**src/rtl/sm3_pkg.sv**
```systemverilog
// rtl/sm3_pkg.sv - shared types and constants for the SM3 message padder
package sm3_pkg;

  localparam int SM3_LEN_W      = 64;
  localparam int SM3_BLK_W      = 512;
  localparam int SM3_INPT_DW_32 = 32;
  localparam int SM3_INPT_DW_64 = 64;

  typedef enum logic [1:0] {
    S_DATA,
    S_ZERO,
    S_LEN
  } sm3_pad_st_t;

  // Bits carried by the final word: 8 * (byte_num + 1)
  function automatic logic [SM3_LEN_W-1:0] sm3_lst_bits(input logic [2:0] byte_num);
    return ({61'd0, byte_num} + 64'd1) << 3;
  endfunction

endpackage

```
**src/rtl/sm3_pad_lst_wd.sv**
```systemverilog
// rtl/sm3_pad_lst_wd.sv - masks bytes past the message end and inserts 0x80
module sm3_pad_lst_wd
  import sm3_pkg::*;
#(
  parameter  int DW  = SM3_INPT_DW_32,
  localparam int NB  = DW / 8,
  localparam int BNW = $clog2(NB)
) (
  input  logic [DW-1:0]  din,
  input  logic [BNW-1:0] byte_num,
  output logic [DW-1:0]  dout,
  output logic           pad80_ins
);

  // Byte 0 sits in the MSBs; bytes 0..byte_num are message, byte_num+1 is the marker
  always_comb begin
    dout = '0;
    for (int i = 0; i < NB; i++) begin
      if (i <= int'(byte_num)) begin
        dout[DW-1-8*i -: 8] = din[DW-1-8*i -: 8];
      end else if (i == int'(byte_num) + 1) begin
        dout[DW-1-8*i -: 8] = 8'h80;
      end
    end
  end

  assign pad80_ins = (int'(byte_num) < NB - 1);

endmodule

```
**src/rtl/sm3_msg_pad.sv**
```systemverilog
// rtl/sm3_msg_pad.sv - SM3 message padder: data pass-through, 0x80/zero fill, 64-bit length
module sm3_msg_pad
  import sm3_pkg::*;
#(
  parameter  int DW  = SM3_INPT_DW_32,
  localparam int BNW = $clog2(DW / 8)
) (
  input  logic           clk,
  input  logic           rst,
  input  logic           inpt_vld,
  output logic           inpt_rdy,
  input  logic [DW-1:0]  inpt_d,
  input  logic           inpt_lst,
  input  logic [BNW-1:0] inpt_byte_num,
  output logic           pad_otpt_vld,
  input  logic           pad_otpt_rdy,
  output logic [DW-1:0]  pad_otpt_d,
  output logic           pad_otpt_lst
);

  localparam int WPB    = SM3_BLK_W / DW;
  localparam int LEN_IX = WPB - SM3_LEN_W / DW;
  localparam int IW     = $clog2(WPB);
  localparam logic [IW-1:0] LEN_IX_I = IW'(LEN_IX);
  localparam logic [IW-1:0] LAST_I   = IW'(WPB - 1);

  sm3_pad_st_t          st_q, st_d;
  logic [IW-1:0]        idx_q, idx_d;
  logic [SM3_LEN_W-1:0] bit_len_q, bit_len_d;
  logic                 pad80_q, pad80_d;

  logic [DW-1:0]        lst_wd;
  logic                 pad80_ins;
  logic [SM3_LEN_W-1:0] len_sh;
  logic                 pad_vld, pad_lst, rdy, hs;
  logic [DW-1:0]        pad_d;

  sm3_pad_lst_wd #(.DW(DW)) u_lst_wd (
    .din       (inpt_d),
    .byte_num  (inpt_byte_num),
    .dout      (lst_wd),
    .pad80_ins (pad80_ins)
  );

  always_comb begin
    pad_vld = 1'b0;
    pad_d   = '0;
    pad_lst = 1'b0;
    rdy     = 1'b0;
    len_sh  = '0;
    case (st_q)
      S_DATA: begin
        pad_vld = inpt_vld;
        rdy     = pad_otpt_rdy;
        pad_d   = inpt_lst ? lst_wd : inpt_d;
      end
      S_ZERO: begin
        pad_vld = 1'b1;
        pad_d   = pad80_q ? '0 : {8'h80, {(DW-8){1'b0}}};
      end
      S_LEN: begin
        // Length words go out high word first, so shift the wanted word to the top
        pad_vld = 1'b1;
        len_sh  = bit_len_q << (DW * (int'(idx_q) - LEN_IX));
        pad_d   = len_sh[SM3_LEN_W-1 -: DW];
        pad_lst = (idx_q == LAST_I);
      end
      default: ;
    endcase
  end

  assign hs           = pad_vld & pad_otpt_rdy;
  assign inpt_rdy     = rdy;
  assign pad_otpt_vld = pad_vld & ~rst;
  assign pad_otpt_d   = rst ? '0 : pad_d;
  assign pad_otpt_lst = pad_lst & ~rst;

  always_comb begin
    st_d      = st_q;
    idx_d     = idx_q;
    bit_len_d = bit_len_q;
    pad80_d   = pad80_q;
    if (hs) begin
      idx_d = (idx_q == LAST_I) ? '0 : idx_q + IW'(1);
      case (st_q)
        S_DATA: begin
          if (inpt_lst) begin
            bit_len_d = bit_len_q + sm3_lst_bits(3'(inpt_byte_num));
            pad80_d   = pad80_q | pad80_ins;
            st_d      = (pad80_d && idx_d == LEN_IX_I) ? S_LEN : S_ZERO;
          end else begin
            bit_len_d = bit_len_q + 64'(DW);
          end
        end
        S_ZERO: begin
          pad80_d = 1'b1;
          if (idx_d == LEN_IX_I) st_d = S_LEN;
        end
        S_LEN: begin
          if (idx_q == LAST_I) begin
            st_d      = S_DATA;
            bit_len_d = '0;
            pad80_d   = 1'b0;
            idx_d     = '0;
          end
        end
        default: st_d = S_DATA;
      endcase
    end
  end

  always_ff @(posedge clk or posedge rst) begin
    if (rst) begin
      st_q      <= S_DATA;
      idx_q     <= '0;
      bit_len_q <= '0;
      pad80_q   <= 1'b0;
    end else begin
      st_q      <= st_d;
      idx_q     <= idx_d;
      bit_len_q <= bit_len_d;
      pad80_q   <= pad80_d;
    end
  end

endmodule

```
**config.mk**
```make
export PLATFORM = ihp-sg13g2
export DESIGN_NAME = sm3_msg_pad
export DESIGN_NICKNAME = d
export VERILOG_FILES = /design/src/rtl/sm3_pkg.sv /design/src/rtl/sm3_pad_lst_wd.sv /design/src/rtl/sm3_msg_pad.sv
export SDC_FILE = /design/constraint.sdc
export NUM_CORES = 1
export LEC_CHECK = 0
export BUFFER_PORTS_ARGS = -buffer_cell sg13g2_buf_4
export CAP_MARGIN = 20
export CORE_MARGIN = 20
export CORE_UTILIZATION = 40
export DETAILED_ROUTE_END_ITERATION = 8
export MAX_ROUTING_LAYER = Metal4
export PLACE_DENSITY_LB_ADDON = 0.3
export SLEW_MARGIN = 25
export SYNTH_ARGS = -nofsm -noshare
export SYNTH_HDL_FRONTEND = slang
export SYNTH_SLANG_ARGS = --single-unit
```
**constraint.sdc**
```tcl
create_clock -name clk -period 4.05 [get_ports clk]
set_input_delay 0.405 -clock clk [delete_from_list [all_inputs] [get_ports clk]]
set_output_delay 0.405 -clock clk [all_outputs]
set_load 0.02 [all_outputs]
```
==> out/qor.log, run 1 <==
[route] routed length on Metal2 8.655 mm
[synthesis] post-synthesis register bit count 68
[critical_path] kind of end point of the critical path output port
[min_path] worst hold-check path type input port to flip-flop
[route] highest metal layer used by the detailed router Metal4
[route] DRT Wirelength 18.57 mm
[sta] minimum period implied by the final worst setup slack 2.570 ns
[cts] clock latency of the later-clocked register in the worst-skew pair 0.30 ns
[placed_design] final weighted congestion of routability-driven global placement 0.6910
[floorplanning] Die Footprint 32,920 sq um
[sta] Setup Viol. Count Final 0
[synthesis] number of distinct library cells after synthesis 34
[cts] root buffer cell sg13g2_buf_8
[sta] clk_skew 0.01044 ns
[sta] Highest Clock Rate 389.1 MHz
[route] DRC violation count after routing 0
[cts] post-cts hold buffer count 0
[final_layout] most frequent cells in the layout 81 x sg13g2_nand2_1, 73 x sg13g2_buf_4, 68 x sg13g2_dfrbpq_1
[route] routed wire length on Metal4 708 um
[synthesis] synthesized net count 587
[sta] Worst Setup Slack, final 1.480 ns
[critical_path] Crit Path Class flip-flop to output port
[global_route] wire length of the first global-routing pass 29.27 mm
[critical_path] required time worst endpoint 3.64 ns
[cts] number of clock sinks 68
[sta] number of hold violations in the final report 0
[global_route] total routing usage reported by global routing 10.73%
[synthesis] post-synthesis instance area 8002 sq um
[sta] transition time at the pin with the least slew margin 0.5808 ns
[route] via total after detailed routing 4,217
[route] number of nets with antenna violations after detailed routing 0
[global_route] number of antenna violations at the first check in global routing 0
[critical_path] critical path startpoint category flip-flop
[final_layout] final core area utilization 50.78%
[floorplanning] core footprint 19,200 sq um
[flow_run] max-cap viol count 0
[cts] clock tree from TritonCTS built
[critical_path] worst flop-to-flop path startpoint idx_q[0]
[status] violations in the final reports fanout limit
[floorplanning] tap cell count 0
[cts] Worst-path clk slew 0.03 ns
[floorplanning] effective utilization at floorplan 41.67%
[floorplanning] Die Width 181.4 um
[route] amount of wire on Metal3 after detailed routing 9.210 mm
[power] Pwr per Cell Area 232.9 nW/um^2
[cts] Post-CTS Setup Inserts 0
[synthesis] portion of the post-synthesis area used by sequential elements 41.64%
[placed_design] Detailed Place HPWL 14.68 mm
[cts] number of CTS-inserted buffers 17
[critical_path] maximum fanout along the worst path 8
[critical_path] worst setup path start st_q[0]
[power] Final Power 2.271 mW
[power] static leakage power 655.4 nW
[sta] crit share post-route 63.45%
[route] average wire per standard cell 28.62 um
[floorplanning] std cell rows 36
[final_layout] area added between synthesis and finish 21.88%
[floorplanning] Die Span Y 181.4 um
[power] Max IR drop VDD 7.870 mV
[synthesis] Yosys Warn Count 1
[final_layout] share of layout cells above drive strength 1 14.95%
[global_route] number of global-route vias before repair 4,338
[synthesis] synthesized area per cell 14.60 sq um
[cts] maximum clock insertion buffer count 2
[route] number of vias per cell after detailed routing 6.498
[placed_design] setup slack at placement 1.596 ns
[floorplanning] Top Ports 74
[sta] setup TNS after final layout 0 ns
[sta] worst slew margin relative to its limit 76.84%
[route] Iteration-0 DRC Markers 220
[final_layout] commonest non-fill, non-tap cell in the layout sg13g2_nand2_1
[global_route] global-route congestion overflow total 0
[final_layout] total of fill cells in the finished design 1,098
[final_layout] net count reported at finish 678
[status] run status complete, but fails checks
[route] Initial DRT Pass Iterations 4
[final_layout] Antenna Cells 0
[cts] CTS HTree Levels 4
[placed_design] count of buffers inserted at the top-level ports 73
[synthesis] synthesized instance count 548
[cts] count of instances resized after the clock tree is built 0
[sta] Max Transition Viols Final 0
[sta] unrepaired setup endpoints after global routing false
[global_route] largest net degree at the start of global routing 17
[synthesis] ys flop type sg13g2_dfrbpq_1
[min_path] min-delay src pad_otpt_rdy
[critical_path] arrival time worst endpoint 2.16 ns
[sta] max-fanout violation count 1
==> registers in the layout, summed over array words and instances, names as in the netlist <==
| signal | flops |
|---|---|
| pad80_q | 1 |
| bit_len_q | 61 |
| idx_q | 4 |
| st_q | 2 |
==> cell usage after synthesis, types with 4 or more instances <==
| master | n | area [sq um] |
|---|---|---|
| sg13g2_xnor2_1 | 8 | 116.1 |
| sg13g2_nor4_1 | 6 | 65.32 |
| sg13g2_a21o_1 | 6 | 76.20 |
| sg13g2_and3_1 | 5 | 63.50 |
| sg13g2_and2_1 | 19 | 172.4 |
| sg13g2_dfrbpq_1 | 68 | 3331 |
| sg13g2_buf_8 | 5 | 117.9 |
| sg13g2_or3_1 | 13 | 165.1 |
| sg13g2_nor2_1 | 58 | 420.9 |
| sg13g2_nand2b_1 | 6 | 54.43 |
| sg13g2_mux2_1 | 6 | 108.9 |
| sg13g2_a22oi_1 | 34 | 368.9 |
| sg13g2_nor2b_1 | 4 | 36.29 |
| sg13g2_nand4_1 | 20 | 217.7 |
| sg13g2_nand3_1 | 42 | 381.0 |
| sg13g2_xor2_1 | 34 | 493.5 |
| sg13g2_nand2_1 | 81 | 587.9 |
| sg13g2_buf_1 | 29 | 210.5 |
| sg13g2_a21oi_1 | 19 | 172.4 |
| sg13g2_o21ai_1 | 21 | 190.5 |
| sg13g2_buf_2 | 7 | 63.50 |
| sg13g2_nor3_1 | 17 | 154.2 |
| sg13g2_and4_1 | 7 | 101.6 |
| sg13g2_inv_1 | 15 | 81.65 |
==> per-stage QoR <==
step / std cells / hold WS [ns] / cell area (sq um)
final: 649 / 0.3094 / 9752
after global routing: 649 / 0.2986 / 9752
after CTS: 649 / 0.3009 / 9752
after detailed placement: 620 / 0.3017 / 8938
after global placement: 620 / 0.2979 / 8938
after floorplan: 548 / 0.2786 / 8002
==> metal layers <==
layer	global-route usage (%)	vias to the layer above
Metal1	-	2143
Metal3	13.44	118
Metal5	-	-
Metal2	17.88	1956
Metal4	0.05424	0
==> worst paths after layout <==
kind	endpoint	slack, ns	cells after the start
worst max-delay path	pad_otpt_d[16]	1.48	8
worst max register to register	bit_len_q[63]	1.75	9
max in group asynchronous	bit_len_q[23]	2.88	5
min in group asynchronous	bit_len_q[5]	0.41	2
worst min register to register	idx_q[3]	0.31	1
worst min-delay path	idx_q[0]	0.31	3
==> worst max-delay path: stages, from the launching register on <==
cell and delay (ns):
sg13g2_dfrbpq_1 0.24, sg13g2_nor2b_1 0.23, sg13g2_nand4_1 0.20, sg13g2_nor3_1 0.49, sg13g2_buf_1 0.27, sg13g2_buf_1 0.19, sg13g2_nand2_1 0.09, sg13g2_nand2_1 0.05
sg13g2_buf_4 0.11
==> where the power goes <==
| group | switching (mW) | internal, mW |
|---|---|---|
| Sequential | 0.0626 | 1.02 |
| Clock | 0.247 | 0.599 |
| Combinational | 0.192 | 0.155 |
==> cell type report <==
cell class	count	area, sq um	share of cell area, %
multi-input cells	420	4146	42.51
flip-flops and latches	68	3331	34.16
clock inverters	12	65.32	0.6698
clock buffers	17	749.3	7.684
inverters	16	88.91	0.9116
repair buffers	116	1372	14.07
==> kinds of logic after synthesis <==
kind of cell | synth area share (%)
compound gates | 10.46
xor+xnor | 7.620
buf+inv | 6.554
flops | 41.64
mux | 1.361
simple gates | 32.36
(Power assumes the default switching activity.)
==> run 2: changes to the inputs <==
==> constraint.sdc (replaced) <==
create_clock -name clk -period 2.19 [get_ports clk]
set_input_delay 0.219 -clock clk [delete_from_list [all_inputs] [get_ports clk]]
set_output_delay 0.219 -clock clk [all_outputs]
set_load 0.02 [all_outputs]
==> run 2 against run 1 <==
Effect of this change: the run still ends with fanout limit unresolved; clock power is 84% higher; critical path depth up 1; routed wire length grew 0.68%; worst setup slack worse by 1.3 ns; critical endpoint is now pad_otpt_d[12]; largest power group unchanged.
==> out/qor.log, run 2 (synthesized netlist as in run 1, its figures left out) <==
[route] number of nets with antenna violations after detailed routing 0 [unchanged]
[status] violations in the final reports fanout limit [unchanged]
[cts] root buffer cell sg13g2_buf_8 [unchanged]
[sta] crit share post-route 92.57%
[final_layout] biggest registers after layout bit_len_q (61), idx_q (4), st_q (2) [unchanged]
[final_layout] commonest non-fill, non-tap cell in the layout sg13g2_nand2_1 [unchanged]
[power] Pwr per Cell Area 427.5 nW/um^2 [was 232.9 nW/um^2]
[floorplanning] effective utilization at floorplan 41.67% [unchanged]
[critical_path] maximum fanout along the worst path 8 [unchanged]
[floorplanning] Top Ports 74 [unchanged]
[cts] maximum clock insertion buffer count 2 [unchanged]
[route] Initial DRT Pass Iterations 5 [was 4]
[route] number of vias per cell after detailed routing 6.441 [was 6.498]
[final_layout] net count reported at finish 691 [was 678]
[final_layout] Biggest register bit_len_q [unchanged]
[sta] number of hold violations in the final report 0 [unchanged]
[sta] unrepaired setup endpoints after global routing false [unchanged]
[global_route] number of global-route vias before repair 4,416 [was 4,338]
[route] average wire per standard cell 28.25 um [was 28.62 um]
[global_route] largest net degree at the start of global routing 17 [unchanged]
[status] run status complete, but fails checks [unchanged]
[sta] worst slew margin relative to its limit 86.18% [was 76.84%]
[sta] transition time at the pin with the least slew margin 0.3465 ns [was 0.5808 ns]
[critical_path] critical path startpoint category flip-flop [unchanged]
[global_route] total routing usage reported by global routing 10.69% [was 10.73%]
[floorplanning] Die Width 181.4 um [unchanged]
[cts] Post-CTS Setup Inserts 0 [unchanged]
[floorplanning] Die Span Y 181.4 um [unchanged]
[power] static leakage power 647.5 nW [was 655.4 nW]
[sta] clk_skew 0.007934 ns [was 0.01044 ns]
[global_route] number of antenna violations at the first check in global routing 0 [unchanged]
[final_layout] share of layout cells above drive strength 1 14.95% [about the same]
[route] via total after detailed routing 4,264 [was 4,217]
[sta] max-fanout violation count 1 [unchanged]
[cts] CTS HTree Levels 4 [unchanged]
[sta] minimum period implied by the final worst setup slack 2.027 ns
[final_layout] area added between synthesis and finish 23.13% [was 21.88%]
[route] DRT Wirelength 18.70 mm [was 18.57 mm]
[cts] clock latency of the later-clocked register in the worst-skew pair 0.29 ns [was 0.30 ns]
[cts] Worst-path clk slew 0.03 ns [about the same]
[cts] number of clock sinks 68 [unchanged]
[floorplanning] std cell rows 36 [unchanged]
[power] Final Power 4.211 mW [was 2.271 mW]
[placed_design] final weighted congestion of routability-driven global placement 0.6833 [was 0.6910]
[final_layout] Antenna Cells 0 [unchanged]
[floorplanning] Die Footprint 32,920 sq um [unchanged]
[sta] Highest Clock Rate 493.3 MHz
[final_layout] most frequent cells in the layout 81 x sg13g2_nand2_1, 73 x sg13g2_buf_4, 68 x sg13g2_dfrbpq_1 [unchanged]
[placed_design] count of buffers inserted at the top-level ports 73 [unchanged]
[min_path] worst hold-check path type input port to flip-flop [unchanged]
[route] DRC violation count after routing 0 [unchanged]
[placed_design] Detailed Place HPWL 14.85 mm [was 14.68 mm]
[sta] Max Transition Viols Final 0 [unchanged]
[floorplanning] tap cell count 0 [unchanged]
[cts] number of CTS-inserted buffers 17 [unchanged]
[final_layout] flip-flop count of the largest register after layout 61 [unchanged]
[cts] clock tree from TritonCTS built [unchanged]
[placed_design] post-place instance area 9034 sq um [was 8938 sq um]
[sta] setup TNS after final layout 0 ns [unchanged]
[global_route] wire length of the first global-routing pass 29.35 mm [was 29.27 mm]
[floorplanning] core footprint 19,200 sq um [unchanged]
[global_route] global-route congestion overflow total 0 [unchanged]
[final_layout] area of all placed cells without fillers 9852 sq um [was 9752 sq um]
[critical_path] arrival time worst endpoint 1.81 ns [was 2.16 ns]
[critical_path] kind of end point of the critical path output port [unchanged]
[power] Max IR drop VDD 11.02 mV [was 7.870 mV]
[flow_run] max-cap viol count 0 [unchanged]
[critical_path] Crit Path Class flip-flop to output port [unchanged]
[route] Iteration-0 DRC Markers 276 [was 220]
[critical_path] required time worst endpoint 1.97 ns [was 3.64 ns]
[sta] Setup Viol. Count Final 0 [unchanged]
run 2: changes by cell type in the layout (fill, tap and decap cells not counted):
| cell | previous run | this run |
|---|---|---|
| sg13g2_nor2b_1 | 4 | 3 |
| sg13g2_buf_2 | 0 | 1 |
| sg13g2_nor2b_2 | 0 | 1 |
| sg13g2_buf_1 | 43 | 55 |
run 2: worst paths after layout:
check                             start             end  slack, ns  cells after the start
setup / recovery                st_q[0]  pad_otpt_d[12]       0.16                      9
hold / removal             pad_otpt_rdy        idx_q[0]       0.13                      3
setup reg to reg                st_q[1]   bit_len_q[11]       0.34                      9
hold reg to reg                idx_q[3]        idx_q[3]       0.32                      1
max in group asynchronous           rst   bit_len_q[47]       1.30                      4
min in group asynchronous           rst    bit_len_q[3]       0.29                      2
run 2: stage by stage:
stage / std cells / worst slack [ns] / utilization (%) / hold WS, ns
after floorplan: 548 / 0.4533 / - / 0.2786
after global placement: 633 / 0.3886 / 47.04 / 0.2989
after detailed placement: 633 / 0.3437 / 47.04 / 0.3065
after CTS: 662 / 0.04714 / 51.29 / 0.1156
after global routing: 662 / 0.02026 / 51.30 / 0.1105
final: 662 / 0.1626 / 51.30 / 0.1328
run 2: timing repair:
item / CTS / global route
setup endpoints to repair: 0 / 21
hold buffers: 0 / 0
gates resized for setup: 0 / 1
run 2: worst max-delay path, cell delays in order, from the launching register on:
cell	delay [ns]
sg13g2_dfrbpq_1	0.25
sg13g2_nor2b_2	0.16
sg13g2_nand4_1	0.18
sg13g2_nor3_1	0.14
sg13g2_buf_1	0.16
sg13g2_buf_1	0.23
sg13g2_buf_1	0.16
sg13g2_a22oi_1	0.08
sg13g2_nand2_1	0.06
sg13g2_buf_4	0.10
run 2: final cells by class:
cell class	instances	area [sq um]
inverters	16	88.91
repair buffers	129	1468
flip-flops and latches	68	3331
clock buffers	17	749.3
multi-input cells	420	4150
clock inverters	12	65.32
fillers	1105	9351
run 2: power by group:
part           total [mW]  internal [mW]  switching [mW]
clock network        1.56           1.11           0.456
logic               0.657          0.291           0.366
registers            1.99           1.88           0.112
total                4.21           3.28           0.934
run 2: per-layer routing:
layer / wire length, um / vias up / track usage (%) / share of wire [%]
Metal3: 9208 / 65 / 13.24 / 49
Metal2: 9117 / 2027 / 17.83 / 49
Metal5: 0 / - / - / 0
Metal4: 376 / 0 / 0.2305 / 2.0
Metal1: - / 2172 / - / -
==> run 3: changes to the inputs <==
--- a/config.mk
+++ b/config.mk
@@ -15,4 +15,5 @@
 export SLEW_MARGIN = 25
 export SYNTH_ARGS = -nofsm -noshare
 export SYNTH_HDL_FRONTEND = slang
+export SYNTH_HIERARCHICAL = 1
 export SYNTH_SLANG_ARGS = --single-unit
==> run 3 against run 2 <==
Effect of this change: the flow still finishes with violations (fanout limit); routed wire length rose by 20%; critical path depth down 2; critical path type unchanged; clock power barely moved; design area up 14%; core utilization down 1.4 points; critical endpoint is now pad_otpt_d[26]; clock-buffer cell count did not move; largest power group unchanged; sequential share of layout area shrank 4.1 points; synthesized cell count increased by 20%; non-clock buffer count rose by 16; clock skew is 0.0015 ns lower.
==> out/qor.log, run 3 <==
[status] run status complete, but fails checks [unchanged]
[status] violations in the final reports fanout limit [unchanged]
[global_route] largest net degree at the start of global routing 17 [unchanged]
[synthesis] synthesized instance count 656 [was 548]
[cts] Post-CTS Setup Inserts 0 [unchanged]
[placed_design] Detailed Place HPWL 17.69 mm [was 14.85 mm]
[route] number of vias per cell after detailed routing 6.608 [was 6.441]
[cts] Worst-path clk slew 0.03 ns [about the same]
[critical_path] arrival time worst endpoint 1.79 ns [was 1.81 ns]
[critical_path] required time worst endpoint 1.97 ns [about the same]
[floorplanning] tap cell count 0 [unchanged]
[critical_path] last element of the critical path pad_otpt_d[26] [was pad_otpt_d[12]]
[placed_design] setup slack at placement 0.3307 ns [was 0.3437 ns]
[critical_path] worst setup path start idx_q[0] [was st_q[0]]
[floorplanning] Die Span Y 192.8 um [was 181.4 um]
[sta] max-fanout violation count 1 [unchanged]
[synthesis] synthesized net count 695 [was 587]
[synthesis] leading post-synthesis cells by cell area sg13g2_dfrbpq_1 36%, sg13g2_mux2_1 15%, sg13g2_nor2_1 6.2% [was sg13g2_dfrbpq_1 42%, sg13g2_nand2_1 7.3%, sg13g2_xor2_1 6.2%]
[critical_path] worst flop-to-flop path startpoint bit_len_q[27] [was st_q[1]]
[final_layout] net count reported at finish 796 [was 691]
[critical_path] kind of end point of the critical path output port [unchanged]
[power] relative contribution of combinational cells to total power 22.8% [was 15.6%]
[final_layout] share of layout cells above drive strength 1 13.43% [was 14.95%]
[synthesis] ys flop type sg13g2_dfrbpq_1 [unchanged]
[global_route] number of global-route vias before repair 5,128 [was 4,416]
[synthesis] most instantiated library cell after synthesis sg13g2_nor2_1 [was sg13g2_nand2_1]
[power] static leakage power 765.8 nW [was 647.5 nW]
[global_route] number of antenna violations at the first check in global routing 0 [unchanged]
[cts] root buffer cell sg13g2_buf_8 [unchanged]
[route] Iteration-0 DRC Markers 212 [was 276]
[final_layout] biggest registers after layout bit_len_q (61), idx_q (4), st_q (2) [unchanged]
[final_layout] Biggest register bit_len_q [unchanged]
[cts] maximum clock insertion buffer count 2 [unchanged]
[synthesis] portion of the post-synthesis area used by sequential elements 35.70% [was 41.64%]
[sta] transition time at the pin with the least slew margin 0.5129 ns [was 0.3465 ns]
[floorplanning] core footprint 22,430 sq um [was 19,200 sq um]
[cts] clock latency of the later-clocked register in the worst-skew pair 0.29 ns [about the same]
[synthesis] post-synthesis instance area 9333 sq um [was 8002 sq um]
[route] number of nets with antenna violations after detailed routing 0 [unchanged]
[route] Initial DRT Pass Iterations 5 [unchanged]
[power] net switching power 1.356 mW [was 0.9339 mW]
[synthesis] Yosys Warn Count 4 [was 1]
[floorplanning] Die Footprint 37,150 sq um [was 32,920 sq um]
[final_layout] Antenna Cells 0 [unchanged]
[cts] post-cts hold buffer count 0 [unchanged]
[critical_path] CP cell instances nand4_1 -> nor2_1 -> nand2_1 -> buf_1 -> buf_1 -> o21ai_1 -> buf_4 [was nor2b_2 -> nand4_1 -> nor3_1 -> buf_1 -> buf_1 -> buf_1 -> a22oi_1 -> nand2_1 -> buf_4]
[final_layout] final core area utilization 49.93% [was 51.30%]
[critical_path] critical path's largest stage delay 0.26 ns [was 0.25 ns]
[sta] minimum period implied by the final worst setup slack 2.007 ns [was 2.027 ns]
[critical_path] critical path startpoint category flip-flop [unchanged]
[synthesis] number of distinct library cells after synthesis 33 [was 34]
[cts] clock tree from TritonCTS built [unchanged]
[route] average wire per standard cell 29.29 um [was 28.25 um]
[floorplanning] Die Width 192.8 um [was 181.4 um]
[final_layout] commonest non-fill, non-tap cell in the layout sg13g2_nor2_1 [was sg13g2_nand2_1]
[power] Max IR drop VDD 7.147 mV [was 11.02 mV]
[global_route] global-route congestion overflow total 0 [unchanged]
[cts] CTS HTree Levels 4 [unchanged]
[sta] crit share post-route 91.65% [was 92.57%]
[floorplanning] std cell rows 39 [was 36]
[power] Pwr per Cell Area 458.1 nW/um^2 [was 427.5 nW/um^2]
[power] Sw Ratio 26.44% [was 22.18%]
[critical_path] maximum fanout along the worst path 8 [unchanged]
[min_path] worst hold-check path type input port to flip-flop [unchanged]
[route] DRT Wirelength 22.46 mm [was 18.70 mm]
[synthesis] area fraction of the dominant cell type after synthesis 35.70% [was 41.64%]
[global_route] total routing usage reported by global routing 11.36% [was 10.69%]
[power] portion of total power attributed to sequential cells 46.3% [was 47.3%]
[critical_path] reg-to-reg critical path endpoint bit_len_q[35] [was bit_len_q[11]]
[placed_design] count of buffers inserted at the top-level ports 73 [unchanged]
[synthesis] post-synthesis register bit count 68 [unchanged]
[sta] Highest Clock Rate 498.2 MHz [was 493.3 MHz]
[power] Int Pwr 3.773 mW [was 3.277 mW]
[critical_path] slowest stage cell on the critical path sg13g2_dfrbpq_1 [unchanged]
[sta] Worst Setup Slack, final 0.1829 ns [was 0.1626 ns]
[power] power share of the clock group 30.9% [was 37.1%]
[synthesis] most numerous cell types in the synthesized netlist 80 x sg13g2_nor2_1, 75 x sg13g2_mux2_1, 68 x sg13g2_dfrbpq_1 [was 81 x sg13g2_nand2_1, 68 x sg13g2_dfrbpq_1, 58 x sg13g2_nor2_1]
[sta] worst slew margin relative to its limit 79.55% [was 86.18%]
[sta] Max Transition Viols Final 0 [unchanged]
[floorplanning] effective utilization at floorplan 41.61% [was 41.67%]
[cts] count of instances resized after the clock tree is built 0 [unchanged]
[sta] setup TNS after final layout 0 ns [unchanged]
[sta] unrepaired setup endpoints after global routing false [unchanged]
[critical_path] Crit Path Class flip-flop to output port [unchanged]
[critical_path] dominant cell type by count on the critical path sg13g2_buf_1 [unchanged]
[critical_path] R2R setup slack 0.27 ns [was 0.34 ns]
[synthesis] synthesized area per cell 14.23 sq um [was 14.60 sq um]
[power] Final Power 5.130 mW [was 4.211 mW]
[cts] number of CTS-inserted buffers 17 [unchanged]
[final_layout] area added between synthesis and finish 20.00% [was 23.13%]
[final_layout] most frequent cells in the layout 80 x sg13g2_nor2_1, 75 x sg13g2_mux2_1, 74 x sg13g2_buf_4 [was 81 x sg13g2_nand2_1, 73 x sg13g2_buf_4, 68 x sg13g2_dfrbpq_1]
[route] DRC violation count after routing 0 [unchanged]
[synthesis] Synth area leader sg13g2_dfrbpq_1 [unchanged]
[route] via total after detailed routing 5,068 [was 4,264]
[floorplanning] Top Ports 74 [unchanged]
[sta] clk_skew 0.006459 ns [was 0.007934 ns]
[placed_design] final weighted congestion of routability-driven global placement 0.6393 [was 0.6833]
[global_route] wire length of the first global-routing pass 35.19 mm [was 29.35 mm]
[flow_run] max-cap viol count 0 [unchanged]
[critical_path] length in cells of the worst reg-to-reg path 7 [was 9]
[final_layout] flip-flop count of the largest register after layout 61 [unchanged]
[sta] Setup Viol. Count Final 0 [unchanged]
[cts] number of clock sinks 68 [unchanged]
[sta] number of hold violations in the final report 0 [unchanged]
## run 3: cell types whose count changed in the layout (fill, tap and decap cells not counted), sizes merged, moves of 16 or more
cell | before | now
mux2 | 6 | 76
nand2 | 82 | 17
xor2 | 34 | 1
and2 | 19 | 51
inv | 28 | 59
nor2 | 58 | 81
o21ai | 21 | 42
buf | 146 | 162
## run 3: power by group through the flow
stage | Combinational (mW) | Clock [mW] | Sequential (mW)
global placement | 1.13 | 0 | 2.37
CTS | 1.17 | 1.60 | 2.37
finish | 1.17 | 1.58 | 2.38
detailed placement | 1.16 | 0 | 2.39
global route | 1.29 | 1.66 | 2.41
floorplan | 0.828 | 0 | 2.29
## run 3: layout make-up
class | count | area, sq um
fillers | 1340 | 11230
multi-input cells | 478 | 5198
flip-flops and latches | 68 | 3331
repair buffers | 145 | 1598
clock buffers | 17 | 749.3
inverters | 47 | 257.6
clock inverters | 12 | 65.32
## run 3: per-layer routing
| metal | wire, um | GRT usage [%] | vias up |
|---|---|---|---|
| Metal1 | - | - | 2565 |
| Metal2 | 11870 | 20.48 | 2357 |
| Metal3 | 9944 | 13.03 | 146 |
| Metal4 | 652 | 0.07273 | 0 |
| Metal5 | 0 | - | - |
## run 3: cells by family after synthesis
kind of cell | Yosys count | share of synthesized area, %
AO/OA/AOI/OAI | 110 | 11.96
XOR/XNOR | 6 | 0.9332
buffers and inverters | 110 | 8.652
flip-flops | 68 | 35.70
multiplexers | 76 | 14.80
AND/OR/NAND/NOR | 286 | 27.96
## run 3: worst min-delay path by stage
stage | start | slack [ns] | depth (start not counted) | end
after floorplan | idx_q[3] | 0.27 | 1 | idx_q[3]
after global placement | pad80_q | 0.29 | 2 | pad80_q
after detailed placement | idx_q[3] | 0.30 | 1 | idx_q[3]
after CTS | pad_otpt_rdy | 0.12 | 2 | bit_len_q[52]
after global routing | pad_otpt_rdy | 0.12 | 2 | bit_len_q[52]
final | pad_otpt_rdy | 0.14 | 2 | bit_len_q[52]
## run 3: worst max-delay path: cells and delay by family, from the launching register on
kind | cells | cell delay [ns]
AO/OA/AOI/OAI | 1 | 0.13
flip-flops | 1 | 0.26
buffers and inverters | 3 | 0.49
AND/OR/NAND/NOR | 3 | 0.60
## run 3: metrics by stage
stage,instance area (sq um),std cells,hold slack (ns)
floorplan,9335,656,0.2692
finish,11200,767,0.1352
global placement,10380,738,0.2918
global route,11200,767,0.1229
CTS,11190,767,0.1153
detailed placement,10380,738,0.2999
